===== config.mk =====
export PLATFORM = asap7
export DESIGN_NAME = ps2_voice_allocator
export DESIGN_NICKNAME = d
export VERILOG_FILES = /design/src/rtl/ps2_piano_pkg.sv /design/src/rtl/voice_search.sv /design/src/rtl/ps2_voice_allocator.sv
export SDC_FILE = /design/constraint.sdc
export NUM_CORES = 1
export LEC_CHECK = 0
export BUFFER_PORTS_ARGS = -buffer_cell BUFx4_ASAP7_75t_R
export CORE_MARGIN = 1
export CORE_UTILIZATION = 55
export CORNER = BC
export CTS_BUF_LIST = BUFx8_ASAP7_75t_R BUFx16f_ASAP7_75t_R
export DETAILED_ROUTE_END_ITERATION = 12
export PLACE_DENSITY = 0.78
export SLEW_MARGIN = 20
export SYNTH_ARGS = -nofsm -noshare
export SYNTH_HDL_FRONTEND = slang
export SYNTH_SLANG_ARGS = --single-unit

===== constraint.sdc =====
# times in ps, capacitances in fF
create_clock -name sys_clk -period 409 [get_ports sys_clk]
set_clock_uncertainty 20 [all_clocks]
set_input_delay 81.8 -clock sys_clk [delete_from_list [all_inputs] [get_ports sys_clk]]
set_output_delay 81.8 -clock sys_clk [all_outputs]
set_load 1 [all_outputs]

===== src/rtl/ps2_piano_pkg.sv =====
// ps2_piano_pkg
//   Shared definitions for the PS/2 piano voice path: allocator FSM states,
//   set-2 scan codes of the playable keys, and the scan-code to note map.
//   scan_to_note returns {valid, note[3:0]}; valid=0 for any unmapped code.
package ps2_piano_pkg;

   typedef enum logic [1:0] {
      ST_IDLE,
      ST_LOOKUP,
      ST_SEARCH,
      ST_COMMIT
   } state_t;

   localparam logic [7:0] SC_A = 8'h1C;
   localparam logic [7:0] SC_W = 8'h1D;
   localparam logic [7:0] SC_S = 8'h1B;
   localparam logic [7:0] SC_E = 8'h24;
   localparam logic [7:0] SC_D = 8'h23;
   localparam logic [7:0] SC_F = 8'h2B;
   localparam logic [7:0] SC_T = 8'h2C;
   localparam logic [7:0] SC_G = 8'h34;
   localparam logic [7:0] SC_Y = 8'h35;
   localparam logic [7:0] SC_H = 8'h33;
   localparam logic [7:0] SC_U = 8'h3C;
   localparam logic [7:0] SC_J = 8'h3B;
   localparam logic [7:0] SC_K = 8'h42;

   localparam logic [7:0] BREAK_CODE = 8'hF0;

   function automatic logic [4:0] scan_to_note(input logic [7:0] code);
      logic [4:0] r;
      r = '0;
      case (code)
         SC_A:       r = {1'b1, 4'd0};
         SC_W:       r = {1'b1, 4'd1};
         SC_S:       r = {1'b1, 4'd2};
         SC_E:       r = {1'b1, 4'd3};
         SC_D:       r = {1'b1, 4'd4};
         SC_F:       r = {1'b1, 4'd5};
         SC_T:       r = {1'b1, 4'd6};
         SC_G:       r = {1'b1, 4'd7};
         SC_Y:       r = {1'b1, 4'd8};
         SC_H:       r = {1'b1, 4'd9};
         SC_U:       r = {1'b1, 4'd10};
         SC_J:       r = {1'b1, 4'd11};
         SC_K:       r = {1'b1, 4'd12};
         BREAK_CODE: r = '0;
         default:    r = '0;
      endcase
      return r;
   endfunction

endpackage


===== src/rtl/voice_search.sv =====
// voice_search
//   Scans one voice per cycle (index 0..NUM_VOICES-1) while enable is high and
//   keeps the first matching active voice, the first inactive voice and the
//   oldest active voice (highest age, lowest index on ties).
//   Ports: sys_clk/reset, clear (restart scan), enable (advance one voice),
//   voice state inputs (active, notes, ages), target note, last (current
//   index is the final voice), and the registered scan results.
module voice_search
   import ps2_piano_pkg::*;
#(
   parameter int NUM_VOICES = 4,
   parameter int NOTE_W     = 4,
   parameter int AGE_W      = 3,
   parameter int IDX_W      = 2
) (
   input  logic                         sys_clk,
   input  logic                         reset,
   input  logic                         clear,
   input  logic                         enable,
   input  logic [NUM_VOICES-1:0]        active,
   input  logic [NUM_VOICES*NOTE_W-1:0] notes,
   input  logic [NUM_VOICES*AGE_W-1:0]  ages,
   input  logic [NOTE_W-1:0]            target,
   output logic                         last,
   output logic                         match_found,
   output logic [IDX_W-1:0]             match_idx,
   output logic                         free_found,
   output logic [IDX_W-1:0]             free_idx,
   output logic [IDX_W-1:0]             oldest_idx
);

   logic [IDX_W-1:0]  idx;
   logic              cur_active;
   logic [NOTE_W-1:0] cur_note;
   logic [AGE_W-1:0]  cur_age;
   logic              oldest_found;
   logic [AGE_W-1:0]  oldest_age;

   always_comb begin
      cur_active = active[idx];
      cur_note   = notes[idx*NOTE_W +: NOTE_W];
      cur_age    = ages[idx*AGE_W +: AGE_W];
      last       = (idx == IDX_W'(NUM_VOICES - 1));
   end

   always_ff @(posedge sys_clk) begin
      if (reset || clear) begin
         idx          <= '0;
         match_found  <= 1'b0;
         match_idx    <= '0;
         free_found   <= 1'b0;
         free_idx     <= '0;
         oldest_found <= 1'b0;
         oldest_idx   <= '0;
         oldest_age   <= '0;
      end else if (enable) begin
         if (cur_active && !match_found && cur_note == target) begin
            match_found <= 1'b1;
            match_idx   <= idx;
         end
         if (!cur_active && !free_found) begin
            free_found <= 1'b1;
            free_idx   <= idx;
         end
         // Strict '>' keeps the lowest index on equal ages.
         if (cur_active && (!oldest_found || cur_age > oldest_age)) begin
            oldest_found <= 1'b1;
            oldest_idx   <= idx;
            oldest_age   <= cur_age;
         end
         idx <= last ? '0 : idx + IDX_W'(1);
      end
   end

endmodule


===== src/rtl/ps2_voice_allocator.sv =====
// ps2_voice_allocator
//   Polyphony controller: accepts PS/2 make/break events, maps set-2 scan codes
//   to notes and assigns notes to NUM_VOICES tone-generator voices, stealing
//   the oldest voice when all are busy.
//   Ports: sys_clk, reset (sync, active-high); ev_valid/ev_ready handshake with
//   ev_break/ev_code; voice_active, voice_note (voice i at [i*NOTE_W +: NOTE_W]),
//   voice_trig and steal_pulse (one-cycle registered pulses).
module ps2_voice_allocator
   import ps2_piano_pkg::*;
#(
   parameter int NUM_VOICES = 4,
   parameter int NOTE_W     = 4,
   parameter int AGE_W      = 3
) (
   input  logic                         sys_clk,
   input  logic                         reset,
   input  logic                         ev_valid,
   output logic                         ev_ready,
   input  logic                         ev_break,
   input  logic [7:0]                   ev_code,
   output logic [NUM_VOICES-1:0]        voice_active,
   output logic [NUM_VOICES*NOTE_W-1:0] voice_note,
   output logic [NUM_VOICES-1:0]        voice_trig,
   output logic                         steal_pulse
);

   localparam int IDX_W = $clog2(NUM_VOICES);
   localparam logic [AGE_W-1:0] AGE_MAX = AGE_W'(NUM_VOICES - 1);

   state_t state, state_nxt;

   logic [7:0]        code_q;
   logic              brk_q;
   logic [NOTE_W-1:0] note_q;
   logic              lk_valid;
   logic [3:0]        lk_note;

   logic [NUM_VOICES-1:0] active;
   logic [NOTE_W-1:0]     note_r [NUM_VOICES];
   logic [AGE_W-1:0]      age    [NUM_VOICES];
   logic [NUM_VOICES-1:0] trig;
   logic                  steal;

   logic [NUM_VOICES*NOTE_W-1:0] notes_flat;
   logic [NUM_VOICES*AGE_W-1:0]  ages_flat;

   logic             srch_last;
   logic             match_found, free_found;
   logic [IDX_W-1:0] match_idx, free_idx, oldest_idx;

   logic             do_assign, do_release;
   logic [IDX_W-1:0] tgt_idx;

   always_comb begin
      {lk_valid, lk_note} = scan_to_note(code_q);
   end

   always_comb begin
      notes_flat = '0;
      ages_flat  = '0;
      for (int unsigned i = 0; i < NUM_VOICES; i++) begin
         notes_flat[i*NOTE_W +: NOTE_W] = note_r[i];
         ages_flat[i*AGE_W +: AGE_W]    = age[i];
      end
   end

   voice_search #(
      .NUM_VOICES (NUM_VOICES),
      .NOTE_W     (NOTE_W),
      .AGE_W      (AGE_W),
      .IDX_W      (IDX_W)
   ) u_search (
      .sys_clk     (sys_clk),
      .reset       (reset),
      .clear       (state == ST_LOOKUP),
      .enable      (state == ST_SEARCH),
      .active      (active),
      .notes       (notes_flat),
      .ages        (ages_flat),
      .target      (note_q),
      .last        (srch_last),
      .match_found (match_found),
      .match_idx   (match_idx),
      .free_found  (free_found),
      .free_idx    (free_idx),
      .oldest_idx  (oldest_idx)
   );

   always_ff @(posedge sys_clk) begin
      if (reset) state <= ST_IDLE;
      else       state <= state_nxt;
   end

   always_comb begin
      state_nxt  = state;
      ev_ready   = 1'b0;
      do_assign  = 1'b0;
      do_release = 1'b0;
      tgt_idx    = free_found ? free_idx : oldest_idx;
      case (state)
         ST_IDLE: begin
            ev_ready = 1'b1;
            if (ev_valid) state_nxt = ST_LOOKUP;
         end
         ST_LOOKUP: state_nxt = lk_valid ? ST_SEARCH : ST_IDLE;
         ST_SEARCH: if (srch_last) state_nxt = ST_COMMIT;
         ST_COMMIT: begin
            state_nxt  = ST_IDLE;
            do_assign  = !brk_q && !match_found;
            do_release = brk_q && match_found;
         end
         default: state_nxt = ST_IDLE;
      endcase
   end

   always_ff @(posedge sys_clk) begin
      if (reset) begin
         code_q <= '0;
         brk_q  <= 1'b0;
         note_q <= '0;
         active <= '0;
         trig   <= '0;
         steal  <= 1'b0;
         for (int unsigned i = 0; i < NUM_VOICES; i++) begin
            note_r[i] <= '0;
            age[i]    <= '0;
         end
      end else begin
         trig  <= '0;
         steal <= do_assign && !free_found;
         if (state == ST_IDLE && ev_valid) begin
            code_q <= ev_code;
            brk_q  <= ev_break;
         end
         if (state == ST_LOOKUP) note_q <= NOTE_W'(lk_note);
         for (int unsigned i = 0; i < NUM_VOICES; i++) begin
            if (do_assign) begin
               if (IDX_W'(i) == tgt_idx) begin
                  active[i] <= 1'b1;
                  note_r[i] <= note_q;
                  age[i]    <= '0;
                  trig[i]   <= 1'b1;
               end else if (active[i] && age[i] != AGE_MAX) begin
                  age[i] <= age[i] + AGE_W'(1);
               end
            end else if (do_release && IDX_W'(i) == match_idx) begin
               active[i] <= 1'b0;
               age[i]    <= '0;
            end
         end
      end
   end

   assign voice_active = active;
   assign voice_note   = notes_flat;
   assign voice_trig   = trig;
   assign steal_pulse  = steal;

endmodule


# Word-level counts from Yosys, hierarchy flattened
# Memory sizes are Yosys's and may differ from the RTL's.
# Cells that the tools add are included.
word_totals:
  output_inout_bits: 26
  elab_cells: 212
  ram_bits: 28
  mem_count: 2
  ff_bits: 38
  in_bits: 12
memory_table:
  columns: ["name", "depth", "width", "read_ports", "rd_ports_with_merged_regs", "wr", "line", "source"]
  rows:
  - ["note_r", 4, 4, 4, 0, 4, "ps2_voice_allocator.sv:39", "logic [NOTE_W-1:0] note_r [NUM_VOICES];"]
  - ["age", 4, 3, 4, 0, 4, "ps2_voice_allocator.sv:40", "logic [AGE_W-1:0] age [NUM_VOICES];"]
classes:
  muxes: 94
  bitwise: 16
  n_lt_le_gt_ge: 2
  n_reduce_logical: 38
  shifts: 2
  multipliers: 1
  add_sub_neg: 5
  eq_ne: 34
op_table:
  columns: ["operator", "n"]
  rows:
  - ["$eq A8 B6 Y1 const B", 9]
  - ["$mux W1", 70]
  - ["$pmux W5 S13", 1]
  - ["$mux W3", 12]
  - ["$eq A8 B5 Y1 const B", 3]
  - ["$logic_and A1 B1 Y1", 16]
  - ["$mux W4", 4]
  - ["$or A1 B1 Y1", 16]
  - ["$reduce_and A2 Y1", 8]
  - ["$shiftx A16 B5 Y4", 1]
  - ["$add A3 B1 Y3 const B", 4]
  - ["$ne A3 B2 Y1 const B", 4]
  - ["$shiftx A12 B5 Y3", 1]
  - ["$mux W2", 5]
  - ["$eq A2 B2 Y1 const A", 4]
  - ["$eq A8 B7 Y1 const B", 1]
  - ["$ne A2 B1 Y1 const B", 4]
  - ["$pmux W2 S4", 1]
  - ["$reduce_bool A2 Y1", 4]
  - ["$eq A2 B2 Y1 const B", 3]
  - ["$logic_not A2 Y1", 3]
  - ["$logic_not A1 Y1", 5]
  - ["$eq A1 B2 Y1 const A", 2]
  - ["$eq A4 B4 Y1", 1]
  - ["8 further kinds", 10]

# Depth between registers and ports, before layout
depth:
  word_depth: 9
  ltp_mapped: 8
  ltp_nobuf: 6

# Modules after synthesis
# A second synthesis with hierarchy kept.
hier_totals:
  cells_unflattened: 455
  hier_area_um2: 54.325
modules_own_cells:
  columns: ["module", "area_each_um2", "seq_area_each_um2", "cells_each", "instances"]
  rows:
  - ["ps2_voice_allocator", 37.806, 15.163, 308, 1]
  - ["voice_search", 16.519, 4.082, 147, 1]

# Worst setup path before layout
# No wires, ideal clock.
synth_timing:
  kind: "input to register"
  start: "in reset"
  end: "mem age[1][1]"
  required_ps: 374.0
  arrival_time_ps: 199.8
  n_path_buf: 1
  setup_time_ps: 15.0
  stages: 6
  setup_slack_ps: 174.2
  cell_sequence: "BUFx2 > INVx1 > AND5x1 > OA21x2 > AO221x1 > AND2x2"
synth_rtl:
  columns: ["item", "line", "source"]
  rows:
  - ["start, declared", "ps2_voice_allocator.sv:16", "input logic reset,"]
  - ["end, declared", "ps2_voice_allocator.sv:40", null]

# Final worst setup path
layout_timing:
  start: "reg u_search.idx[0]"
  end: "reg u_search.match_idx[1]"
layout_between:
  elab_chain_cells: 5
  elab_cells_between_ends: 7
  cone_classes: "eq/ne (1); shift (1); mux (2); reduce/logical (3)"
layout_rtl:
  columns: ["item", "line", "source"]
  rows:
  - ["start, declared", "voice_search.sv:32", "logic [IDX_W-1:0] idx;"]
  - ["start signal, assigned", "voice_search.sv:71", "idx <= last ? '0 : idx + IDX_W'(1);"]
  - ["branches (longest 3 deep; another with $shiftx A16 B5 Y4)", null, null]
  - ["$logic_and A1 B1 Y1 (*)", "voice_search.sv:57", "if (cur_active && !match_found && cur_note == target) begin"]
  - ["$reduce_and A2 Y1 (no source line) (*)", null, null]
  - ["end signal, assigned", "voice_search.sv:59", "match_idx <= idx;"]
  - ["end, declared", "voice_search.sv:26", "output logic [IDX_W-1:0] match_idx,"]
# Mark *: on every way between the ends. The select of a mux whose other input is x is not followed.
# A chain may end at the register's enable or synchronous reset.

==> results summary <==
The horizontal die dimension is 11.7 um. The final antenna diode count is 0. The origin of the worst min-delay path is age[1][2].

The number of standard-cell rows in the floorplan came out at 35. Routability-driven placement finished with a final weighted congestion of 0.555. The number of cells on the worst hold path came out at 1. The total routing usage reported by global routing is a little under a tenth.

The final net count is roughly 450. After synthesis, the netlist uses 30 different library cells. The core area is 90.8 um^2. The hold buffer count at cts is 0. In the routed layout, each cell is associated on average with a via count of a little over 7. The internal reg-to-reg setup slack came out at 122 ps.

The via count of the first global-routing pass came to 3480. The share of the yosys chip area belonging to registers came out at 37.4%. The cell count after synthesis came out at 414. Setup repair after global routing left no endpoint under its margin. The post-cts gate resize count is 0. The library cell used most frequently in the layout, excluding fill and tap cells, is DFFHQNx1. The count of state elements after synthesis came out at 66. The final hold violation count is 0. The max-slew violation count is 0.

The average footprint of a synthesized cell is approximately 0.12 um^2. The post-route M2 wirelength is ~380 um. The total number of H-tree levels is 3. The detailed router's first-iteration violation count came out at 89.

The count of max-cap constraint violations is 0. Entering global routing, the biggest net connects 39 pins. The leakage power summed over all cells came out at just over 0.04 uW.

For the worst setup path, the data required time is ~430 ps. The net count after synthesis is roughly 430. The maximum buffer depth of the clock tree came out at 2. The clock root buffer master is BUFx8. STA classifies the critical path startpoint as a flip-flop. The remaining global-route overflow is 0. The aggregate negative setup slack is 0 ps. The relative max-transition margin came out at approximately half. The number of cells after detailed placement is approximately 500. The first-pass GRT wire length came out at about 1600 um. The die extent in y is roughly 12 um. The clock network latency to the later pin of the worst-skew pair is 41 ps. The number of buffers created by CTS is 9. The number of setup buffers added after CTS came out at 0. The number of antenna-violating nets in the routed design came out at 0. Setup violations remaining at the end of the flow were counted as 0. Before antenna repair, the detailed router went through 4 iterations. The worst hold path belongs to the class reg -> reg.

The quantity of I/O buffers inserted on ports came out at 37. The flow ran to the end, and the final reports show no timing, DRC or antenna violations. The shortest clock period the worst path allows after layout is ~290 ps. The number of cells on the worst reg-to-reg path came out at 7. IR analysis of the VDD net gives a maximum drop of between 2000 and 3000 uV. The number of non-filler instances in the completed layout is 514. The peak fanout along the critical path came out at 26. For the pin with the worst max-slew slack, the measured transition is between 150 and 200 ps. The library cells used most frequently in the layout, excluding fill and tap cells, are 66 x DFFHQNx1, 63 x INVx1, 61 x OA211x2. The endpoint of the worst hold-timing path is age[1][2]. The proportion of register bits with asynchronous set or reset after synthesis is 0%.

The uppermost layer routed is M6. The ratio of final minimum period to clock period came out at 70.2%. The total length of routed M4 wires is about 67 um. The number of top-level pins came out at 38. In this run the cell area of the synthesized design comes to approximately 51 um^2. The startpoint identified for the worst register-to-register timing path is u_search.idx[0]. In this run the critical register-to-register path is captured at u_search.match_idx[1]. The share of layout cells above drive strength 1 is a little under two fifths. The CTS clock-pin slew for the worst setup and hold paths is approximately 13 ps.

TritonCTS built the clock tree. After detailed routing, the average wire length per cell comes to around 1.9 um. Detailed placement finished with a half-perimeter wire length of roughly 690 um.

Wires add up to slightly below 1000 um. The type of element capturing the critical path is a flip-flop. The leading register cell type out of synthesis is DFFHQNx1. Counting every sink on the clock net gives 66. The DRC violation count after routing came out at 0. The critical path class is reg -> reg. The synthesis-to-finish area growth is 13.4%.

Detailed routing placed a total of 492 um of wire on M3. The initial cell density of the core came out at between 50 and 60%. The ratio of total power to cell area is a little under 10000 mW/mm^2.

The detailed-route via count came out at around 3700. The overall die area is between 100 and 150 um^2. Data arrives at the worst endpoint at between 300 and 400 ps. Static timing analysis puts the maximum clock frequency at around 3500 MHz. The number of warnings reported in the yosys synthesis log is 1.
## stage by stage
stage / power, uW / cell area [um^2] / worst slack (ps) / util, % / hold WS, ps
6_report: 575 / 58.4 / 122 / 64.3 / 14.1
5_1_grt: 584 / 58.4 / 114 / 64.3 / 18.0
4_1_cts: 575 / 58.4 / 124 / 64.3 / 14.4
3_5_place_dp: 299 / 55.4 / 120 / 61.0 / 14.3
3_3_place_gp: 299 / 55.4 / 126 / 61.0 / 14.1
2_1_floorplan: 294 / 51.5 / 174 / - / 13.2
## layout make-up
class	instances	area (um^2)
clock buffers	12	2.54
clock inverters	4	0.394
fillers	463	32.5
inverters	64	2.81
multi-input cells	259	27.4
flip-flops and latches	66	19.2
well taps	70	2.04
repair buffers	39	3.95
## worst max-delay path by stage
stage / startpoint / endpoint / slack, ps / depth (start not counted)
2_1_floorplan: reset / age[1][1] / 174 / 6
3_3_place_gp: u_search.idx[0] / u_search.match_idx[0] / 126 / 7
3_5_place_dp: u_search.idx[0] / u_search.match_idx[1] / 120 / 7
4_1_cts: u_search.idx[0] / u_search.match_idx[1] / 124 / 7
5_1_grt: u_search.idx[0] / u_search.match_idx[1] / 114 / 7
6_report: u_search.idx[0] / u_search.match_idx[1] / 122 / 7
## layer usage
metal / up-vias / track usage (%)
M4: 35 / 2.63
M3: 169 / 18.8
M6: 0 / 0
M1: 1479 / -
M2: 2008 / 19.5
M5: 2 / 2.69
M7: - / 0
## logic make-up (layout without fill, tap and decap cells)
group                    Yosys count  count (layout)  share of synthesized area (%)
flip-flops                        66              66                           37.4
AND/OR/NAND/NOR                  127             127                           22.9
XOR/XNOR                           4               4                           1.25
AO/OA/AOI/OAI                    127             127                           28.9
buffers and inverters             89             119                           9.38
adder cells (fa/ha/maj)            1               1                          0.255
## worst max-delay path, stage by stage (launching register included)
cell and delay, ps:
DFFHQNx1 103, BUFx3 39, NAND2x1 9, OA211x2 29, OA21x2 18, OA211x2 27
NAND3x2 18, AOI211x1 17
## power breakdown
part	internal [uW]	switching [uW]
Clock	172	111
Combinational	17.3	18.4
Sequential	249	6.98
## cell usage after synthesis (4+ instances only)
cell | n | area [um^2]
DFFHQNx1 | 66 | 19.2
INVx1 | 63 | 2.76
OA211x2 | 61 | 7.12
NAND2x1 | 41 | 3.59
AO21x1 | 27 | 2.36
OR3x1 | 21 | 1.84
BUFx2 | 20 | 1.46
AND2x2 | 18 | 1.57
AND3x1 | 15 | 1.31
OA21x2 | 15 | 1.53
NOR2x1 | 10 | 0.875
AOI211x1 | 7 | 1.22
AOI21x1 | 7 | 0.816
AND4x1 | 6 | 0.612
OR4x1 | 6 | 0.612
AO211x2 | 5 | 1.17
OR2x2 | 4 | 0.350
## flip-flops by register name, indices dropped and copies added (netlist names), 3 cells and up
name                 flops
age                     12
code_q                   8
note_q                   4
note_r                  16
u_search.oldest_age      3
voice_active             4
voice_trig               4
Power figures use the tool's default switching activity.
